`src/rtl/pe_array_feeder_if.sv`:
```
// Bundle of the job-control, operand-input and array-edge signals of the
// systolic-array left-edge feeder. The master side is whoever issues jobs and
// supplies vectors. The slave side is the feeder itself.
interface pe_array_feeder_if #(
    parameter int DATA_W = 16,
    parameter int ROWS   = 4,
    parameter int LEN_W  = 8
);
    logic                   start;
    logic [LEN_W-1:0]       len;
    logic                   in_valid;
    logic                   in_ready;
    logic [ROWS*DATA_W-1:0] in_data;
    logic [ROWS*DATA_W-1:0] edge_data;
    logic [ROWS-1:0]        edge_valid;
    logic                   busy;
    logic                   done;

    modport master (
        output start, len, in_valid, in_data,
        input  in_ready, edge_data, edge_valid, busy, done
    );

    modport slave (
        input  start, len, in_valid, in_data,
        output in_ready, edge_data, edge_valid, busy, done
    );
endinterface

```
`src/rtl/pe_array_feeder.sv`:
```
// Left-edge sequencer for a ROWS x COLS systolic array of registered PEs.
// It accepts a job of len vectors through valid/ready and skews each vector so
// that row r sees its element r cycles after row 0. It then idles the edge with
// zeros for ROWS+COLS-1 cycles, so the last wavefront clears the array, and
// pulses done.
module pe_array_feeder #(
    parameter int DATA_W = 16,
    parameter int ROWS   = 4,
    parameter int COLS   = 4,
    parameter int LEN_W  = 8
) (
    input  logic               clk,
    input  logic               reset,
    pe_array_feeder_if.slave   bus
);
    // Drain length: a wavefront needs ROWS-1 extra cycles of skew plus COLS
    // hops to leave the bottom-right PE.
    localparam int D       = ROWS + COLS - 1;
    localparam int DRAIN_W = $clog2(D + 1);

    typedef enum logic [1:0] {
        IDLE  = 2'd0,
        FEED  = 2'd1,
        DRAIN = 2'd2,
        DONE  = 2'd3
    } state_t;

    state_t               state_q, state_d;
    logic [LEN_W-1:0]     len_q, len_d;
    logic [LEN_W-1:0]     acc_cnt_q, acc_cnt_d;
    logic [DRAIN_W-1:0]   drain_cnt_q, drain_cnt_d;
    logic [LEN_W-1:0]     acc_inc;
    logic                 accept;

    // Handshake and status decode straight from the state register.
    assign bus.in_ready = (state_q == FEED);
    assign bus.busy     = (state_q != IDLE);
    assign bus.done     = (state_q == DONE);
    assign accept       = bus.in_valid & bus.in_ready;
    assign acc_inc      = acc_cnt_q + LEN_W'(1);

    // Next-state and counter logic for the IDLE->FEED->DRAIN->DONE job sequence.
    always_comb begin
        // NOTE: every signal gets a default before the case so that no path
        // leaves one unassigned, which would infer a latch.
        state_d     = state_q;
        len_d       = len_q;
        acc_cnt_d   = acc_cnt_q;
        drain_cnt_d = drain_cnt_q;
        case (state_q)
            IDLE: begin
                if (bus.start) begin
                    if (bus.len != '0) begin
                        state_d   = FEED;
                        len_d     = bus.len;
                        acc_cnt_d = '0;
                    end else begin
                        state_d = DONE;
                    end
                end
            end
            FEED: begin
                if (accept) begin
                    acc_cnt_d = acc_inc;
                    if (acc_inc == len_q) begin
                        state_d     = DRAIN;
                        drain_cnt_d = '0;
                    end
                end
            end
            DRAIN: begin
                if (drain_cnt_q == DRAIN_W'(D - 1)) begin
                    state_d = DONE;
                end else begin
                    drain_cnt_d = drain_cnt_q + DRAIN_W'(1);
                end
            end
            DONE: begin
                state_d = IDLE;
            end
            default: begin
                state_d = IDLE;
            end
        endcase
    end

    // Control registers: state, latched job length and the two counters.
    always_ff @(posedge clk or posedge reset) begin
        if (reset) begin
            state_q     <= IDLE;
            len_q       <= '0;
            acc_cnt_q   <= '0;
            drain_cnt_q <= '0;
        end else begin
            // NOTE: sequential state uses non-blocking assignments so every
            // flop samples its pre-edge inputs regardless of statement order.
            state_q     <= state_d;
            len_q       <= len_d;
            acc_cnt_q   <= acc_cnt_d;
            drain_cnt_q <= drain_cnt_d;
        end
    end

    // One skew shift register per row: row r is r+1 stages deep. A stage
    // carries data and valid together, and data is zero whenever valid is zero.
    for (genvar r = 0; r < ROWS; r++) begin : g_row
        logic [r:0][DATA_W-1:0] data_q, data_d;
        logic [r:0]             valid_q, valid_d;

        // Inject this row's element on an accept, or a zero bubble otherwise. Shift the rest.
        always_comb begin
            data_d[0]  = accept ? bus.in_data[r*DATA_W +: DATA_W] : '0;
            valid_d[0] = accept;
            for (int k = 1; k <= r; k++) begin
                data_d[k]  = data_q[k-1];
                valid_d[k] = valid_q[k-1];
            end
        end

        // Skew stages for this row.
        always_ff @(posedge clk or posedge reset) begin
            // NOTE: these datapath stages are reset on purpose. A mid-job reset
            // must not leave stale operands or valids in flight toward the array.
            if (reset) begin
                data_q  <= '0;
                valid_q <= '0;
            end else begin
                data_q  <= data_d;
                valid_q <= valid_d;
            end
        end

        assign bus.edge_data[r*DATA_W +: DATA_W] = data_q[r];
        assign bus.edge_valid[r]                 = valid_q[r];
    end

endmodule

```
`src/flat_wrapper.sv`:
```
// flat-port wrapper written by rule: the top's interface ports become plain ports
module pe_array_feeder_flat 
#(
    parameter int DATA_W = 16,
    parameter int ROWS   = 4,
    parameter int COLS   = 4,
    parameter int LEN_W  = 8
)
  (clk, reset, bus_start, bus_len, bus_in_valid, bus_in_data, bus_in_ready, bus_edge_data, bus_edge_valid, bus_busy, bus_done);
  pe_array_feeder_if #(.DATA_W(DATA_W), .ROWS(ROWS), .LEN_W(LEN_W)) bus_i ();
  input  logic clk;
  input  logic reset;
  input wire logic [$bits(bus_i.start)-1:0] bus_start;
  input wire logic [$bits(bus_i.len)-1:0] bus_len;
  input wire logic [$bits(bus_i.in_valid)-1:0] bus_in_valid;
  input wire logic [$bits(bus_i.in_data)-1:0] bus_in_data;
  output wire logic [$bits(bus_i.in_ready)-1:0] bus_in_ready;
  output wire logic [$bits(bus_i.edge_data)-1:0] bus_edge_data;
  output wire logic [$bits(bus_i.edge_valid)-1:0] bus_edge_valid;
  output wire logic [$bits(bus_i.busy)-1:0] bus_busy;
  output wire logic [$bits(bus_i.done)-1:0] bus_done;
  assign bus_i.start = bus_start;
  assign bus_i.len = bus_len;
  assign bus_i.in_valid = bus_in_valid;
  assign bus_i.in_data = bus_in_data;
  assign bus_in_ready = bus_i.in_ready;
  assign bus_edge_data = bus_i.edge_data;
  assign bus_edge_valid = bus_i.edge_valid;
  assign bus_busy = bus_i.busy;
  assign bus_done = bus_i.done;
  pe_array_feeder #(.DATA_W(DATA_W), .ROWS(ROWS), .COLS(COLS), .LEN_W(LEN_W)) u_core (.clk(clk), .reset(reset), .bus(bus_i));
endmodule
```
`config.mk`:
```
export PLATFORM = asap7
export DESIGN_NAME = pe_array_feeder_flat
export DESIGN_NICKNAME = d
export VERILOG_FILES = /design/src/rtl/pe_array_feeder_if.sv /design/src/rtl/pe_array_feeder.sv /design/src/flat_wrapper.sv
export SDC_FILE = /design/constraint.sdc
export NUM_CORES = 1
export LEC_CHECK = 0
export ABC_AREA = 1
export BUFFER_PORTS_ARGS = -buffer_cell BUFx4_ASAP7_75t_R
export CAP_MARGIN = 20
export CELL_PAD_IN_SITES_DETAIL_PLACEMENT = 1
export CELL_PAD_IN_SITES_GLOBAL_PLACEMENT = 2
export CORE_MARGIN = 1
export CORE_UTILIZATION = 30
export CORNER = TC
export DETAILED_ROUTE_END_ITERATION = 8
export PLACE_DENSITY_LB_ADDON = 0.1
export SLEW_MARGIN = 20
export SYNTH_ARGS = -nofsm -noshare
export SYNTH_HDL_FRONTEND = slang
export SYNTH_SLANG_ARGS = --single-unit
```
`constraint.sdc`:
```
# times in ps, capacitances in fF
create_clock -name clk -period 1440 [get_ports clk]
set_clock_uncertainty 10 [all_clocks]
set_input_delay 72 -clock clk [delete_from_list [all_inputs] [get_ports clk]]
set_output_delay 72 -clock clk [all_outputs]
set_load 1 [all_outputs]
```
`asap7_excerpts/config.mk`:
```
# Some lines of asap7/config.mk
# The design's config.mk overrides what is set with ?=.
export DONT_USE_CELLS          = *x1p*_ASAP7* *xp*_ASAP7*
export DONT_USE_CELLS          += SDF* ICG*
export MIN_ROUTING_LAYER       ?= M2
export MIN_CLK_ROUTING_LAYER   ?= M4
export MAX_ROUTING_LAYER       ?= M7
```
`asap7_excerpts/tech.lef`:
```
# Some lines of asap7/lef/asap7_tech_1x_201209.lef
LAYER M2
  TYPE ROUTING ;
  DIRECTION HORIZONTAL ;
  WIDTH 0.018 ;
  PITCH 0.045 0.036 ;
END M2
LAYER M3
  TYPE ROUTING ;
  DIRECTION VERTICAL ;
  PITCH 0.036 ;
  WIDTH 0.018 ;
END M3
LAYER M4
  TYPE ROUTING ;
  DIRECTION HORIZONTAL ;
  PITCH 0.048 ;
  WIDTH 0.024 ;
END M4
LAYER M5
  TYPE ROUTING ;
  DIRECTION VERTICAL ;
  PITCH 0.048 ;
  WIDTH 0.024 ;
END M5
LAYER M6
  TYPE ROUTING ;
  DIRECTION HORIZONTAL ;
  PITCH 0.064 ;
  WIDTH 0.032 ;
END M6
LAYER M7
  TYPE ROUTING ;
  DIRECTION VERTICAL ;
  PITCH 0.064 ;
  WIDTH 0.032 ;
  TYPE ROUTING ;
  DIRECTION VERTICAL ;
END M7
# Some lines of asap7/lef/asap7sc7p5t_28_R_1x_220121a.lef
SITE asap7sc7p5t
  CLASS CORE ;
  SIZE 0.054 BY 0.270 ;
END asap7sc7p5t
```
`asap7_excerpts/setRC.tcl`:
```
# Some lines of asap7/setRC.tcl
# kohm/um and fF/um, for estimates until the routed wires are extracted.
set_layer_rc -layer M2 -resistance 4.62311E-02 -capacitance 1.84542E-01
set_layer_rc -layer M3 -resistance 3.63251E-02 -capacitance 1.53955E-01
set_layer_rc -layer M4 -resistance 2.03083E-02 -capacitance 1.89434E-01
set_layer_rc -layer M5 -resistance 1.93005E-02 -capacitance 1.71593E-01
set_layer_rc -layer M6 -resistance 1.18619E-02 -capacitance 1.76146E-01
set_layer_rc -layer M7 -resistance 1.25311E-02 -capacitance 1.47030E-01
set_wire_rc -signal -resistance 3.23151E-02 -capacitance 1.73323E-01
set_wire_rc -clock -resistance 5.13971E-02 -capacitance 1.44549E-01
```
`asap7_excerpts/cells.lib`:
```
/* An excerpt, not the whole library; the values are those that the flow read. It holds, for a
   selection of cell families, the type with the most instances after synthesis of the first run. It
   also covers part of the worst setup path after layout of the first run. Some of that path's arcs
   have their delay table, with only the index points near the path's slews and loads. Where several
   tables fit an arc's edges, the slowest sets its delay; tables that set no delay on this path are
   left out. All files have the units and conditions of the first. Other cells, attributes and
   tables are omitted. */
/* asap7/lib/NLDM/asap7sc7p5t_AO_RVT_TT_nldm_211120.lib.gz */
library (asap7sc7p5t_AO_RVT_TT_nldm_211120) {
  delay_model : table_lookup;
  capacitive_load_unit (1,ff);
  leakage_power_unit : "1pW";
  time_unit : "1ps";
  voltage_unit : "1V";
  nom_temperature : 25;
  nom_voltage : 0.7;
  operating_conditions (PVT_0P7V_25C) {
    process : 1;
    temperature : 25;
    voltage : 0.7;
  }
  lu_table_template (delay_template_7x7_x1) {
    variable_1 : input_net_transition;
    variable_2 : total_output_net_capacitance;
  }
  cell (AOI21x1_ASAP7_75t_R) {
    area : 0.11664;
    pin (Y) {
      direction : output;
      function : "(!A1 * !B) + (!A2 * !B)";
      max_capacitance : 23.04;
      timing () {
        related_pin : "A2";
        timing_sense : negative_unate;
        timing_type : combinational;
        cell_rise (delay_template_7x7_x1) {
          index_1 ("10, 20, 40");
          index_2 ("2.88, 5.76");
          values ( \
            "20.0967, 31.2791", \
            "22.8172, 33.9947", \
            "27.8388, 39.3208" \
          );
        }
      }
    }
    pin (A1) {
      direction : input;
      capacitance : 1.11252;
    }
    pin (A2) {
      direction : input;
      capacitance : 0.963289;
    }
    pin (B) {
      direction : input;
      capacitance : 1.13437;
    }
  }
}
/* asap7/lib/NLDM/asap7sc7p5t_INVBUF_RVT_TT_nldm_220122.lib.gz */
library (asap7sc7p5t_INVBUF_RVT_TT_nldm_211120) {
  cell (INVx1_ASAP7_75t_R) {
    area : 0.04374;
    leakage_power () {
      value : 51.1588;
    }
    pin (Y) {
      direction : output;
      function : "!A";
      max_capacitance : 46.08;
    }
    pin (A) {
      direction : input;
      capacitance : 0.619928;
    }
  }
}
/* asap7/lib/NLDM/asap7sc7p5t_OA_RVT_TT_nldm_211120.lib.gz */
library (asap7sc7p5t_OA_RVT_TT_nldm_211120) {
  lu_table_template (delay_template_7x7_x1) {
    variable_1 : input_net_transition;
    variable_2 : total_output_net_capacitance;
  }
  cell (OAI21x1_ASAP7_75t_R) {
    area : 0.11664;
    pin (Y) {
      direction : output;
      function : "(!A1 * !A2) + (!B)";
      max_capacitance : 46.08;
      timing () {
        related_pin : "A2";
        timing_sense : negative_unate;
        timing_type : combinational;
        cell_fall (delay_template_7x7_x1) {
          index_1 ("20, 40, 80");
          index_2 ("0.72, 1.44, 2.88");
          values ( \
            "11.1191, 13.4981, 17.8524", \
            "14.0621, 16.9359, 21.9755", \
            "17.9028, 21.7487, 28.0838" \
          );
        }
      }
    }
    pin (A1) {
      direction : input;
      capacitance : 1.1124;
    }
    pin (A2) {
      direction : input;
      capacitance : 0.952497;
    }
    pin (B) {
      direction : input;
      capacitance : 1.25069;
    }
  }
}
/* asap7/lib/NLDM/asap7sc7p5t_SEQ_RVT_TT_nldm_220123.lib */
library (asap7sc7p5t_SEQ_RVT_TT_nldm_220123) {
  lu_table_template (delay_template_7x7) {
    variable_1 : input_net_transition;
    variable_2 : total_output_net_capacitance;
  }
  cell (DFFASRHQNx1_ASAP7_75t_R) {
    area : 0.37908;
    leakage_power () {
      value : 288.555;
    }
    pin (QN) {
      direction : output;
      function : "IQN";
      max_capacitance : 46.08;
      timing () {
        related_pin : "CLK";
        timing_sense : non_unate;
        timing_type : rising_edge;
        cell_rise (delay_template_7x7) {
          index_1 ("10, 20");
          index_2 ("5.76, 11.52, 23.04");
          values ( \
            "80.8384, 105.117, 151.12", \
            "84.197, 108.496, 154.343" \
          );
        }
      }
    }
    pin (CLK) {
      direction : input;
      capacitance : 0.462899;
    }
    pin (D) {
      direction : input;
      capacitance : 0.561679;
    }
    pin (RESETN) {
      direction : input;
      capacitance : 0.73979;
    }
    pin (SETN) {
      direction : input;
      capacitance : 1.07945;
    }
    ff (IQN,IQNN) {
      clear : "!SETN";
      clocked_on : "CLK";
      next_state : "!D";
      preset : "!RESETN";
    }
  }
}
/* asap7/lib/NLDM/asap7sc7p5t_SIMPLE_RVT_TT_nldm_211120.lib.gz */
library (asap7sc7p5t_SIMPLE_RVT_TT_nldm_211120) {
  lu_table_template (delay_template_7x7_x1) {
    variable_1 : input_net_transition;
    variable_2 : total_output_net_capacitance;
  }
  cell (AND3x1_ASAP7_75t_R) {
    area : 0.08748;
    leakage_power () {
      value : 100.76;
    }
    pin (Y) {
      direction : output;
      function : "(A * B * C)";
      max_capacitance : 46.08;
    }
    pin (A) {
      direction : input;
      capacitance : 0.589755;
    }
    pin (B) {
      direction : input;
      capacitance : 0.553015;
    }
    pin (C) {
      direction : input;
      capacitance : 0.55229;
    }
  }
  cell (NAND2x1_ASAP7_75t_R) {
    area : 0.08748;
    pin (Y) {
      direction : output;
      function : "(!A) + (!B)";
      max_capacitance : 46.08;
      timing () {
        related_pin : "A";
        timing_sense : negative_unate;
        timing_type : combinational;
        cell_rise (delay_template_7x7_x1) {
          index_1 ("10, 20, 40");
          index_2 ("0.72, 1.44");
          values ( \
            "12.0925, 15.154", \
            "15.7507, 18.7545", \
            "21.3315, 25.3203" \
          );
        }
      }
    }
    pin (A) {
      direction : input;
      capacitance : 0.990183;
    }
    pin (B) {
      direction : input;
      capacitance : 0.990331;
    }
  }
  cell (NAND2x2_ASAP7_75t_R) {
    area : 0.1458;
    pin (Y) {
      direction : output;
      function : "(!A) + (!B)";
      max_capacitance : 92.16;
      timing () {
        related_pin : "A";
        timing_sense : negative_unate;
        timing_type : combinational;
        cell_rise (delay_template_7x7_x1) {
          index_1 ("10, 20, 40");
          index_2 ("1.44, 2.88");
          values ( \
            "12.0015, 14.9962", \
            "15.6461, 18.69", \
            "21.1904, 25.2834" \
          );
        }
      }
    }
    pin (A) {
      direction : input;
      capacitance : 1.92205;
    }
    pin (B) {
      direction : input;
      capacitance : 2.03952;
    }
  }
  cell (NOR2x1_ASAP7_75t_R) {
    area : 0.08748;
    leakage_power () {
      value : 82.0628;
    }
    pin (Y) {
      direction : output;
      function : "(!A * !B)";
      max_capacitance : 46.08;
    }
    pin (A) {
      direction : input;
      capacitance : 1.00136;
    }
    pin (B) {
      direction : input;
      capacitance : 1.01718;
    }
  }
  cell (NOR2x2_ASAP7_75t_R) {
    area : 0.1458;
    pin (Y) {
      direction : output;
      function : "(!A * !B)";
      max_capacitance : 92.16;
      timing () {
        related_pin : "A";
        timing_sense : negative_unate;
        timing_type : combinational;
        cell_fall (delay_template_7x7_x1) {
          index_1 ("40, 80, 160");
          index_2 ("2.88, 5.76, 11.52");
          values ( \
            "21.9103, 27.9938, 37.7915", \
            "29.2631, 37.7358, 50.7992", \
            "39.7277, 51.1371, 69.0059" \
          );
        }
      }
    }
    pin (A) {
      direction : input;
      capacitance : 1.93079;
    }
    pin (B) {
      direction : input;
      capacitance : 2.05083;
    }
  }
  cell (XOR2x1_ASAP7_75t_R) {
    area : 0.17496;
    pin (Y) {
      direction : output;
      function : "(A * !B) + (!A * B)";
      max_capacitance : 46.08;
      timing () {
        related_pin : "A";
        timing_sense : positive_unate;
        timing_type : combinational;
        when : "!B";
        cell_fall (delay_template_7x7_x1) {
          index_1 ("10, 20");
          index_2 ("0.72, 1.44");
          values ( \
            "24.0572, 26.0569", \
            "26.6104, 28.6239" \
          );
        }
      }
    }
    pin (A) {
      direction : input;
      capacitance : 1.519;
    }
    pin (B) {
      direction : input;
      capacitance : 1.52258;
    }
  }
}
```
# Use of the excerpt's cells after synthesis of the first run
synth_cells_by_type:
  columns: ["cell", "n", "area_um2"]
  rows:
  - ["INVx1", 192, 8.398]
  - ["DFFASRHQNx1", 185, 70.130]
  - ["AND3x1", 68, 5.949]
  - ["NOR2x1", 25, 2.187]
  - ["OAI21x1", 16, 1.866]
  - ["NAND2x1", 13, 1.137]
  - ["AOI21x1", 10, 1.166]
  - ["NOR2x2", 5, 0.729]
  - ["NAND2x2", 4, 0.583]
  - ["XOR2x1", 2, 0.350]
  - ["other types (13)", 61, 6.167]
  - ["all cells", 581, 98.663]

# Cell delays on the worst setup path of the routed design of the first run
# With extracted wires. A load is pins plus wire; the timer also models wire resistance, so a delay can differ from the table's value at that load.
layout_launch:
  kind: "register to register"
  launch_clk_at_ps: 85.0
layout_arcs:
  columns: ["cell", "pins", "edge_in_out", "input_wire_delay_ps", "input_transition_ps", "fanout", "load_fF", "arc_delay_ps", "t_out_ps"]
  rows:
  - ["DFFASRHQNx1", "CLK to QN", "rise to rise", 0.0, 18.4, 6, 6.15, 85.1, 170.1]
  - ["NOR2x2", "A to Y", "rise to fall", 0.4, 68.2, 7, 9.57, 42.3, 212.8]
  - ["NAND3x1", "A to Y", "fall to rise", 1.2, 51.6, 5, 4.96, 43.2, 257.2]
  - ["XOR2x2", "A to Y", "rise to fall", 1.0, 58.1, 2, 2.56, 39.1, 297.3]
  - ["XOR2x1", "A to Y", "fall to fall", 0.1, 16.4, 1, 0.99, 26.4, 323.9]
  - ["NAND2x1", "A to Y", "fall to rise", 0.0, 22.1, 1, 1.24, 18.5, 342.5]
  - ["NOR2x1", "B to Y", "rise to fall", 0.1, 19.8, 1, 1.09, 13.2, 355.8]
  - ["AOI21x1", "A2 to Y", "fall to rise", 0.1, 14.6, 5, 5.28, 30.4, 386.3]
  - ["OAI21x1", "A2 to Y", "rise to fall", 0.5, 55.8, 1, 1.96, 20.8, 407.6]
  - ["NAND2x2", "A to Y", "fall to rise", 0.2, 24.1, 1, 0.87, 15.5, 423.2]
layout_path_end:
  arrival_ps: 423.3
  required_ps: 1494.1
  slack_ps: 1070.8

==> metrics.yaml, run 1 <==
cts:
  cts_tree: "done"
  clk_path_buf_depth: 2
  clockRootBuffer: "BUFx4"
  cts.clk_slew.worst_paths_ps: 19
  cts_buffers: 17
  htreeDepth: 4
  cts_setup_buffers: 0
  clk_latency_ps: 87
  cts_num_sinks: 185
power_and_ir_drop:
  swShare: 0.342
  ir_drop_v: 0.000845
  power.density_nw_per_um2: 2800
  intPower_uw: 251
  seqPwrFrac: 0.398
  pwr-share-clk: 0.314
  power_leakage_uw: 0.0890
  p_sw_uw: 130
  p_comb_frac: 0.288
yosys:
  syn_area_per_cell_um2: 0.170
  synth_seq_cells: 185
  synth_cells: 581
  ys_types: 23
  yosysWarnings: 1
  syn_area_um2: 98.7
  ys_seq_area_frac: 0.711
global_route:
  grt_use_total: 0.0573
  grt_overflow_total: 0
  grt_pass1_wl_um: 2940
  grt_max_degree: 139
  grt_pass1_vias: 5881
setup_path:
  crit_chain: "NOR2x2, NAND3x1, XOR2x2, XOR2x1, NAND2x1, NOR2x1, AOI21x1, OAI21x1, NAND2x2"
  cp.required_ps: 1494
  critPathLaunch: "u_core.acc_cnt_q[0]"
  startpoint_type: "flip-flop"
  slowest_stage: "DFFASRHQNx1"
  slowest_delay_ps: 85
  critPathCaptureType: "flip-flop"
  critPathKind: "flip-flop to flip-flop"
  worst-path-max-fanout: 7
  r2r-start: "u_core.acc_cnt_q[0]"
  crit_arrival_ps: 423
route:
  post_drt_via_cell_ratio: 5.18
  vias: 5882
  wl_per_cell_um: 1.60
  drt-pass1-iter-count: 3
  drc_errors: 0
  drtAntennaViolNets: 0
  routed_wl_um: 1820
  drt_iter0_markers: 115
flow_run:
  drv_cap: 0
timing:
  rsz0062_at_grt: "no"
  maxSlewViolCount: 0
  finalSetupTns_ps: 0
  relSlewSlack: 0.484
  fmax_mhz: 2710
  setup_viol: 0
  period_share: 0.256
  period_minus_slack_ps: 369
  finalHoldViolCount: 0
  worst_pin_slew_ps: 165
  worst_slack_ps: 1071
placement:
  portBuffers: 146
  gp_congestion: 0.520
  hpwl_um: 1290
  dp_worst_setup_slack_ps: 1006
finish:
  mostFrequentLayoutCells: "INVx1, DFFASRHQNx1, TIEHIx1"
  antenna_cells: 0
  syn_to_final_growth_pct: 38.3
  num-nets-final: 1068
  drive_gt1_frac: 0.280
  final_common_cell: "INVx1"
min_path:
  hp-class: "input pin to flip-flop"
  worstHoldStart: "bus_in_data[2]"
floorplanning:
  die_height_um: 20.1
  start_util: 0.306
  die_w_um: 20.1
  dieArea_um2: 405
  rows: 66
  io_pins: 147
  coreArea_um2: 322
outcome:
  status: "complete, no violations"
[timing repair]
item | 4_1_cts | 5_1_grt
hold buffers | 66 | 7
resized for setup | 0 | 0
hold endpoints to repair | 66 | 14
[per-layer routing]
metal  wire length (um)  GRT usage  up-vias
M2                  676      0.117     3241
M4                  157     0.0305       86
M5                   73     0.0202        0
M3                  909      0.115      244
M6                    0          0        0
M1                    -          -     2311
M7                    0          0        -
[worst max-delay path, delay by kind of cell, from the launching register on]
family / cells / cell delay (ps)
simple gates: 5 / 133
flops: 1 / 85
xor+xnor: 2 / 66
compound gates: 2 / 51
[path summary, 6_finish.rpt]
path	to	slack, ps	cells past startpoint
max reg2reg	u_core.drain_cnt_q[1]	1071	9
min	u_core.g_row[0].data_q[2]	15	3
min in group asynchronous	u_core.bus.edge_data[54]	15	3
max in group asynchronous	u_core.g_row[0].data_q[15]	1186	6
min reg2reg	u_core.bus.edge_data[37]	30	1
max	u_core.drain_cnt_q[1]	1071	9
[Yosys cell counts]
| library cell | n | share of area |
|---|---|---|
| AO21x1 | 12 | 0.011 |
| NOR2x2 | 5 | 0.0074 |
| BUFx2 | 17 | 0.013 |
| XOR2x1 | 2 | 0.0035 |
| TIEHIx1 | 1 | 0.00044 |
| AO22x1 | 2 | 0.0027 |
| OR3x1 | 2 | 0.0018 |
| OA21x2 | 4 | 0.0041 |
| OAI21x1 | 16 | 0.019 |
| NAND2x2 | 4 | 0.0059 |
| AO32x1 | 2 | 0.0024 |
| INVx3 | 1 | 0.00074 |
| INVx1 | 192 | 0.085 |
| OR4x1 | 3 | 0.0031 |
| NAND3x1 | 6 | 0.0098 |
| AND2x2 | 4 | 0.0035 |
| NOR2x1 | 25 | 0.022 |
| AND4x1 | 1 | 0.0010 |
| AOI21x1 | 10 | 0.012 |
| NAND2x1 | 13 | 0.012 |
| DFFASRHQNx1 | 185 | 0.71 |
| XOR2x2 | 6 | 0.0098 |
| AND3x1 | 68 | 0.060 |
[cells by family (layout without fill, tap and decap cells)]
family                    Yosys count  after routing  share of synthesized area
buffers and inverters             210            449                     0.0984
DFF                               185            185                      0.711
and+or+nand+nor                   131            131                      0.126
AOI/OAI and AO/OA                  46             46                     0.0505
xor gates and xnor gates            8              8                     0.0133
other                               1            185                   0.000443
[stage by stage]
| stage | cells | utilization | hold WS [ps] | area [um2] | total power [uW] |
|---|---|---|---|---|---|
| floorplan | 765 | - | 36.6 | 107 | 229 |
| finish | 1136 | 0.423 | 14.7 | 136 | 382 |
| global placement | 1028 | 0.386 | 36.7 | 124 | 258 |
| global route | 1136 | 0.423 | 7.49 | 136 | 398 |
| CTS | 1125 | 0.418 | 0.0696 | 135 | 384 |
| detailed placement | 1028 | 0.386 | 37.2 | 124 | 260 |
[cell type report]
type                       count  area, um2
fill                        1971        186
sequential                   185       70.1
timing repair buffer         225       21.6
multi-input combinational    185       18.8
inverter                     193       8.51
tie                          185       8.09
clock buffer                  21       4.05
tap                          132       3.85
clock inverter                10       1.41
[sequential cells by signal (all words and copies together) (netlist names)]
signal / flops
u_core.state_q: 2
u_core.drain_cnt_q: 3
u_core.g_row.valid_q: 4
u_core.len_q: 8
u_core.acc_cnt_q: 8
u_core.g_row.data_q: 16
u_core.bus.edge_data: 48
u_core.g_row.data_d: 96
[power groups by stage]
stage               clock, uW  combinational (uW)  sequential [uW]
floorplan                   0                75.9              153
CTS                       123                 109              152
detailed placement          0                 105              155
global route              128                 117              153
global placement            0                 104              154
finish                    120                 110              152
(Power assumes the default switching activity.)
==> run 2, diff against run 1 <==
Settings changed: ABC_AREA 1 to 0.
Clock period 1440 ps to 310 ps, I/O delays scaled along.
==> run 2 against run 1 <==
  * Global-route usage is 0.27 points higher
  * Worst hold slack worse by 8.3 ps
  * Clock-buffer cell count unchanged
  * Routed wire length up 5.7%
  * Combinational power grew to 5.2 times the previous value
  * Critical endpoint is now u_core.state_q[1]
  * Highest routed layer unchanged
==> metrics.yaml, run 2 <==
finish:
  num-nets-final: 1257  # +18%
  fill_cells: 2082  # +5.6%
  final_common_cell: "BUFx2"
  antenna_cells: 0  # unchanged
  drive_gt1_frac: 0.492  # +0.212
  final_cells: 1324  # +17%
  mostFrequentLayoutCells: "BUFx2, DFFASRHQNx1, TIEHIx1"
  largest_reg_flops: 96  # unchanged
  syn_to_final_growth_pct: 57.5
cts:
  cts_setup_buffers: 0  # unchanged
  htreeDepth: 4  # unchanged
  clockRootBuffer: "BUFx4"
  cts_tree: "done"
  cts_buffers: 17  # unchanged
  clk_path_buf_depth: 2  # unchanged
  cts_num_sinks: 185  # unchanged
  cts.clk_slew.worst_paths_ps: 19  # about the same
  clk_latency_ps: 87  # about the same
yosys:
  ys_seq_area_frac: 0.742  # +0.0315
  syn_area_per_cell_um2: 0.178  # +4.6%
  yosysWarnings: 1  # unchanged
  synth_area_leaders: "DFFASRHQNx1, INVx1, AND2x2"
  synthArstFlopShare: 1.00  # unchanged
  syn_area_um2: 94.5  # -4.2%
  ys_types: 29  # +26%
  synth_seq_cells: 185  # unchanged
  synth_flop_cell: "DFFASRHQNx1"
  synth_common_cells: "DFFASRHQNx1, INVx1, AND2x2"
  synth_top_area_frac: 0.742  # +0.0315
  synth_cells: 532  # -8.4%
  yosys.area.top_type: "DFFASRHQNx1"
  yosysMostFrequentCell: "DFFASRHQNx1"
timing:
  worst_pin_slew_ps: 221  # +55.6 ps
  rsz0062_at_grt: "no"
  relSlewSlack: 0.310  # -0.174
  period_minus_slack_ps: 302  # -67.6 ps
  worst_slack_ps: 8.39  # -1062 ps
  setup_viol: 0  # unchanged
  period_share: 0.973  # +0.717
  maxSlewViolCount: 0  # unchanged
  finalHoldViolCount: 0  # unchanged
  fmax_mhz: 3320  # +22%
power_and_ir_drop:
  power_leakage_uw: 0.102  # +15%
  power.density_nw_per_um2: 12600  # +350%
  ir_drop_v: 0.00417  # +390%
  seqPwrFrac: 0.408  # +0.010
  p_comb_frac: 0.304  # +0.016
  p_sw_uw: 565  # +330%
  swShare: 0.302  # -0.0401
  intPower_uw: 1310  # +420%
  pwr-share-clk: 0.287  # -0.027
floorplanning:
  die_height_um: 19.7  # -1.9%
  coreArea_um2: 311  # -3.6%
  dieArea_um2: 390  # -3.8%
  die_w_um: 19.7  # -1.9%
  rows: 65  # -1.5%
  start_util: 0.304  # -0.00212
  io_pins: 147  # unchanged
setup_path:
  critPathCaptureType: "flip-flop"
  cp.required_ps: 378  # -1116 ps
  rr_worst_depth: 7  # -2
  r2r-start: "u_core.acc_cnt_q[4]"
  startpoint_type: "flip-flop"
  r2r_end: "u_core.state_q[1]"
  crit_arrival_ps: 369  # -54 ps
  worst-path-max-fanout: 4  # -3
  critPathKind: "flip-flop to flip-flop"
  r2r_slack_ps: 8  # -1062 ps
min_path:
  min_to: "u_core.state_q[1]"
  whs_path_depth: 5  # +2
  worstHoldStart: "bus_start"
  hp-class: "input pin to flip-flop"
route:
  wl_m3_um: 1030  # +13%
  m4_length_um: 118  # -25%
  drt-pass1-iter-count: 3  # unchanged
  drc_errors: 0  # unchanged
  vias: 6523  # +11%
  routed_wl_um: 1920  # +5.7%
  post_drt_via_cell_ratio: 4.93  # -4.8%
  drtAntennaViolNets: 0  # unchanged
  wl_per_cell_um: 1.45  # -9.3%
  drt_iter0_markers: 94  # -18%
  wl_m2_um: 679  # +0.44%
global_route:
  grt_max_degree: 78  # -44%
  grt_overflow_total: 0  # unchanged
  grt_pass1_wl_um: 2970  # +1.1%
  grt_use_total: 0.0600  # +0.00268
  grt_pass1_vias: 6545  # +11%
flow_run:
  drv_cap: 0  # unchanged
placement:
  dp_cells: 995  # -3.2%
  hpwl_um: 1260  # -2.1%
  gp_congestion: 0.509  # -2.2%
  dp_worst_setup_slack_ps: 8.00  # -998 ps
  portBuffers: 146  # unchanged
outcome:
  status: "complete, no violations"
==> run 2: area by class of cell <==
cell class / instances / area, um2 / share of cell area
flip-flops and latches: 185 / 70.1 / 0.471
repair buffers: 459 / 38.2 / 0.257
multi-input cells: 155 / 15.6 / 0.105
tie cells: 185 / 8.09 / 0.0544
inverters: 178 / 7.86 / 0.0528
clock buffers: 21 / 3.79 / 0.0255
well taps: 130 / 3.79 / 0.0255
clock inverters: 11 / 1.30 / 0.00872
==> run 2: metal layers <==
layer  vias up  track usage  part of all wire
M6           0            0                 0
M1        2601            -                 -
M2        3564        0.113              0.35
M3         253        0.132              0.54
M5           0       0.0247             0.047
M7           -            0                 0
M4         105       0.0232             0.061
==> run 2: cell families (layout without fill, tap and decap cells) <==
| kind of cell | Yosys count | after routing | synth area share |
|---|---|---|---|
| other | 1 | 185 | 0.000463 |
| flip-flops | 185 | 185 | 0.742 |
| AND/OR/NAND/NOR | 103 | 103 | 0.0981 |
| buffers and inverters | 191 | 669 | 0.0941 |
| AO/OA/AOI/OAI | 41 | 41 | 0.0461 |
| XOR/XNOR | 11 | 11 | 0.0188 |
==> run 2: worst max-delay path by stage <==
stage / slack, ps / end / start / cells past startpoint
6_report: 8 / u_core.state_q[1] / u_core.acc_cnt_q[4] / 7
5_1_grt: 0.1 / u_core.state_q[1] / u_core.acc_cnt_q[4] / 7
4_1_cts: 2 / u_core.state_q[1] / u_core.acc_cnt_q[3] / 7
3_5_place_dp: 8 / u_core.state_q[1] / u_core.acc_cnt_q[3] / 7
3_3_place_gp: 11 / u_core.state_q[1] / u_core.acc_cnt_q[3] / 7
2_1_floorplan: -8 / u_core.state_q[1] / u_core.acc_cnt_q[0] / 7
==> run 2: worst max-delay path, stage by stage (launching register included) <==
cell	delay (ps)
DFFASRHQNx1	64
OR5x1	59
BUFx3	28
OR2x6	29
AO31x2	20
AND5x1	25
AND3x4	30
OR3x1	28
==> run 2: power groups by stage <==
| stage | registers (uW) | logic (uW) | clock network, uW |
|---|---|---|---|
| final | 764 | 569 | 538 |
| after global routing | 771 | 600 | 570 |
| after CTS | 765 | 546 | 551 |
| after detailed placement | 779 | 469 | 0 |
| after global placement | 775 | 463 | 0 |
| after floorplan | 772 | 330 | 0 |
==> run 2: stage by stage <==
stage | hold WS [ps] | power [uW] | setup TNS (ps) | utilization | instance area, um2
final | 6.33 | 1870 | 0 | 0.479 | 149
after global routing | 3.92 | 1940 | 0 | 0.479 | 149
after CTS | -53.4 | 1860 | 0 | 0.457 | 142
after detailed placement | 37.0 | 1250 | 0 | 0.392 | 122
after global placement | 36.6 | 1240 | 0 | 0.392 | 122
after floorplan | 12.3 | 1100 | -7.64 | - | 103
==> run 2: what timing repair did <==
item,in CTS,in global routing
hold buffers,207,90
endpoints found under the hold margin,151,151
endpoints found under the setup margin,0,3
gates resized for setup,0,1
==> run 3, diff against run 2 <==
Settings changed: SETUP_SLACK_MARGIN set to 50.0.
==> run 3 against run 2 <==
  * The flow now finishes with violations (setup timing)
  * Die area did not move
  * Cell area increased by 0.43%
  * Critical path depth decreased by 1
  * Sequential power is essentially flat
  * Clock-buffer cell count increased by 1
  * Register-to-register slack worse by 15 ps
  * Highest routed layer unchanged
==> metrics.yaml, run 3 (synthesized netlist as in run 2, its figures left out) <==
flow_run:
  drv_cap: 0  # unchanged
global_route:
  grt_pass1_vias: 6563  # +0.28%
  grt_use_total: 0.0596  # -0.000393
  grt_overflow_total: 0  # unchanged
  grt_pass1_wl_um: 2960  # -0.54%
  grt_max_degree: 67  # -14%
floorplanning:
  coreArea_um2: 311  # unchanged
  die_w_um: 19.7  # unchanged
  die_height_um: 19.7  # unchanged
  dieArea_um2: 390  # unchanged
  start_util: 0.304  # unchanged
  io_pins: 147  # unchanged
  rows: 65  # unchanged
route:
  drc_errors: 0  # unchanged
  routed_wl_um: 1950  # +1.6%
  wl_per_cell_um: 1.47  # +1.5%
  drtAntennaViolNets: 0  # unchanged
  drt-pass1-iter-count: 4  # +1
  vias: 6498  # -0.38%
  drt_iter0_markers: 121  # +29%
  post_drt_via_cell_ratio: 4.90  # -0.46%
timing:
  finalSetupTns_ps: -6.51  # -6.51 ps
  fmax_mhz: 3160  # -4.7%
  setup_viol: 1  # +1
  worst_slack_ps: -6.51  # -14.9 ps
  relSlewSlack: 0.536  # +0.226
  finalHoldViolCount: 0  # unchanged
  worst_pin_slew_ps: 149  # -72.3 ps
  maxSlewViolCount: 0  # unchanged
  period_share: 1.02  # +0.0481
  period_minus_slack_ps: 317  # +14.9 ps
  rsz0062_at_grt: "yes"
setup_path:
  rr_worst_depth: 6  # -1
  r2r_end: "u_core.state_q[1]"
  slowest_stage: "OR5x1"
  slowest_delay_ps: 69  # +5 ps
  crit_chain: "OR5x1, OR3x1, XNOR2x1, AND5x1, AND3x4, OR3x1"
  r2r-start: "u_core.acc_cnt_q[4]"
  startpoint_type: "flip-flop"
  critPathCaptureType: "flip-flop"
  crit_arrival_ps: 372  # +3 ps
  r2r_slack_ps: -7  # -15 ps
  critPathLaunch: "u_core.acc_cnt_q[4]"
  critPathKind: "flip-flop to flip-flop"
  crit_top_cell: "OR3x1"
  cp.required_ps: 366  # -12 ps
  crit_end: "u_core.state_q[1]"
  worst-path-max-fanout: 6  # +2
cts:
  cts_buffers: 17  # unchanged
  clockRootBuffer: "BUFx4"
  clk_path_buf_depth: 2  # unchanged
  cts_tree: "done"
  cts.clk_slew.worst_paths_ps: 19  # about the same
  cts_num_sinks: 185  # unchanged
  clk_latency_ps: 86  # about the same
  htreeDepth: 4  # unchanged
placement:
  hpwl_um: 1220  # -3.6%
  dp_cells: 993  # -0.20%
  portBuffers: 146  # unchanged
  gp_congestion: 0.511  # +0.51%
power_and_ir_drop:
  ir_drop_v: 0.00361  # -14%
  power.density_nw_per_um2: 12500  # -0.46%
  power_leakage_uw: 0.102  # about the same
finish:
  num-nets-final: 1258  # +0.080%
  drive_gt1_frac: 0.494  # +0.00210
  mostFrequentLayoutCells: "BUFx2, DFFASRHQNx1, TIEHIx1"
  syn_to_final_growth_pct: 58.2
  final_common_cell: "BUFx2"
  final_cells: 1325  # +0.076%
  antenna_cells: 0  # unchanged
  largest_reg_flops: 96  # unchanged
min_path:
  hp-class: "input pin to asynchronous set/reset pin"
outcome:
  status: "finished with violations"
  violations: "setup timing"
==> run 3: cell types whose count changed in the layout (fill, tap and decap cells not counted), sizes merged <==
cell and change:
BUF +2, INV -2, CKINVDC +1
==> run 3: how the worst min path moves through the flow <==
stage	start	to
after floorplan	bus_in_data[0]	u_core.g_row[0].data_q[0]
final	reset	u_core.g_row[3].valid_q[2]
after global routing	reset	u_core.g_row[3].valid_q[2]
after CTS	bus_in_data[45]	u_core.g_row[2].data_d[29]
after global placement	u_core.g_row[3].data_d[39]	u_core.g_row[3].data_d[55]
after detailed placement	bus_in_data[35]	u_core.g_row[2].data_d[19]
==> run 3: area by class of cell <==
class,count,area [um2]
Clock inverter,10,1.46
Inverter,178,7.90
Clock buffer,22,3.97
Tap cell,130,3.79
Tie cell,185,8.09
Multi-Input combinational cell,155,15.6
Timing Repair Buffer,460,38.5
Sequential cell,185,70.1
Fill cell,2071,161
==> run 3: repair_timing <==
action,4_1_cts,5_1_grt
pin swaps,4,1
setup buffers,4,0
hold buffers,207,89
gates cloned,0,0
endpoints found under the hold margin,148,66
setup endpoints to repair,72,47
==> run 3: critical path, delay by kind of cell (launching register included) <==
kind                      cells  cell delay, ps
and+or+nand+nor               5             208
DFF                           1              62
xor gates and xnor gates      1              15
==> run 3: routing by layer <==
layer	track usage	routed length (um)	up-vias
M1	-	-	2603
M2	0.111	667	3543
M3	0.135	1080	248
M4	0.0189	108	104
M5	0.0236	92	0
M6	0	0	0
M7	0	0	-
==> run 3: power breakdown <==
| group | switching (uW) | leakage (uW) | internal (uW) |
|---|---|---|---|
| Clock | 273 | 0.00707 | 279 |
| Combinational | 236 | 0.0647 | 320 |
| Sequential | 55.3 | 0.0302 | 707 |
==> run 3: stage by stage <==
step	hold WS [ps]	cell area, um2	power, uW	util	setup slack (ps)
after floorplan	12.3	103	1100	-	-7.63
after global placement	36.6	122	1240	0.392	6.84
after detailed placement	37.0	122	1240	0.392	-0.236
after CTS	-23.7	143	1870	0.460	-5.46
after global routing	2.54	149	1940	0.481	-14.0
final	7.40	149	1870	0.481	-6.51
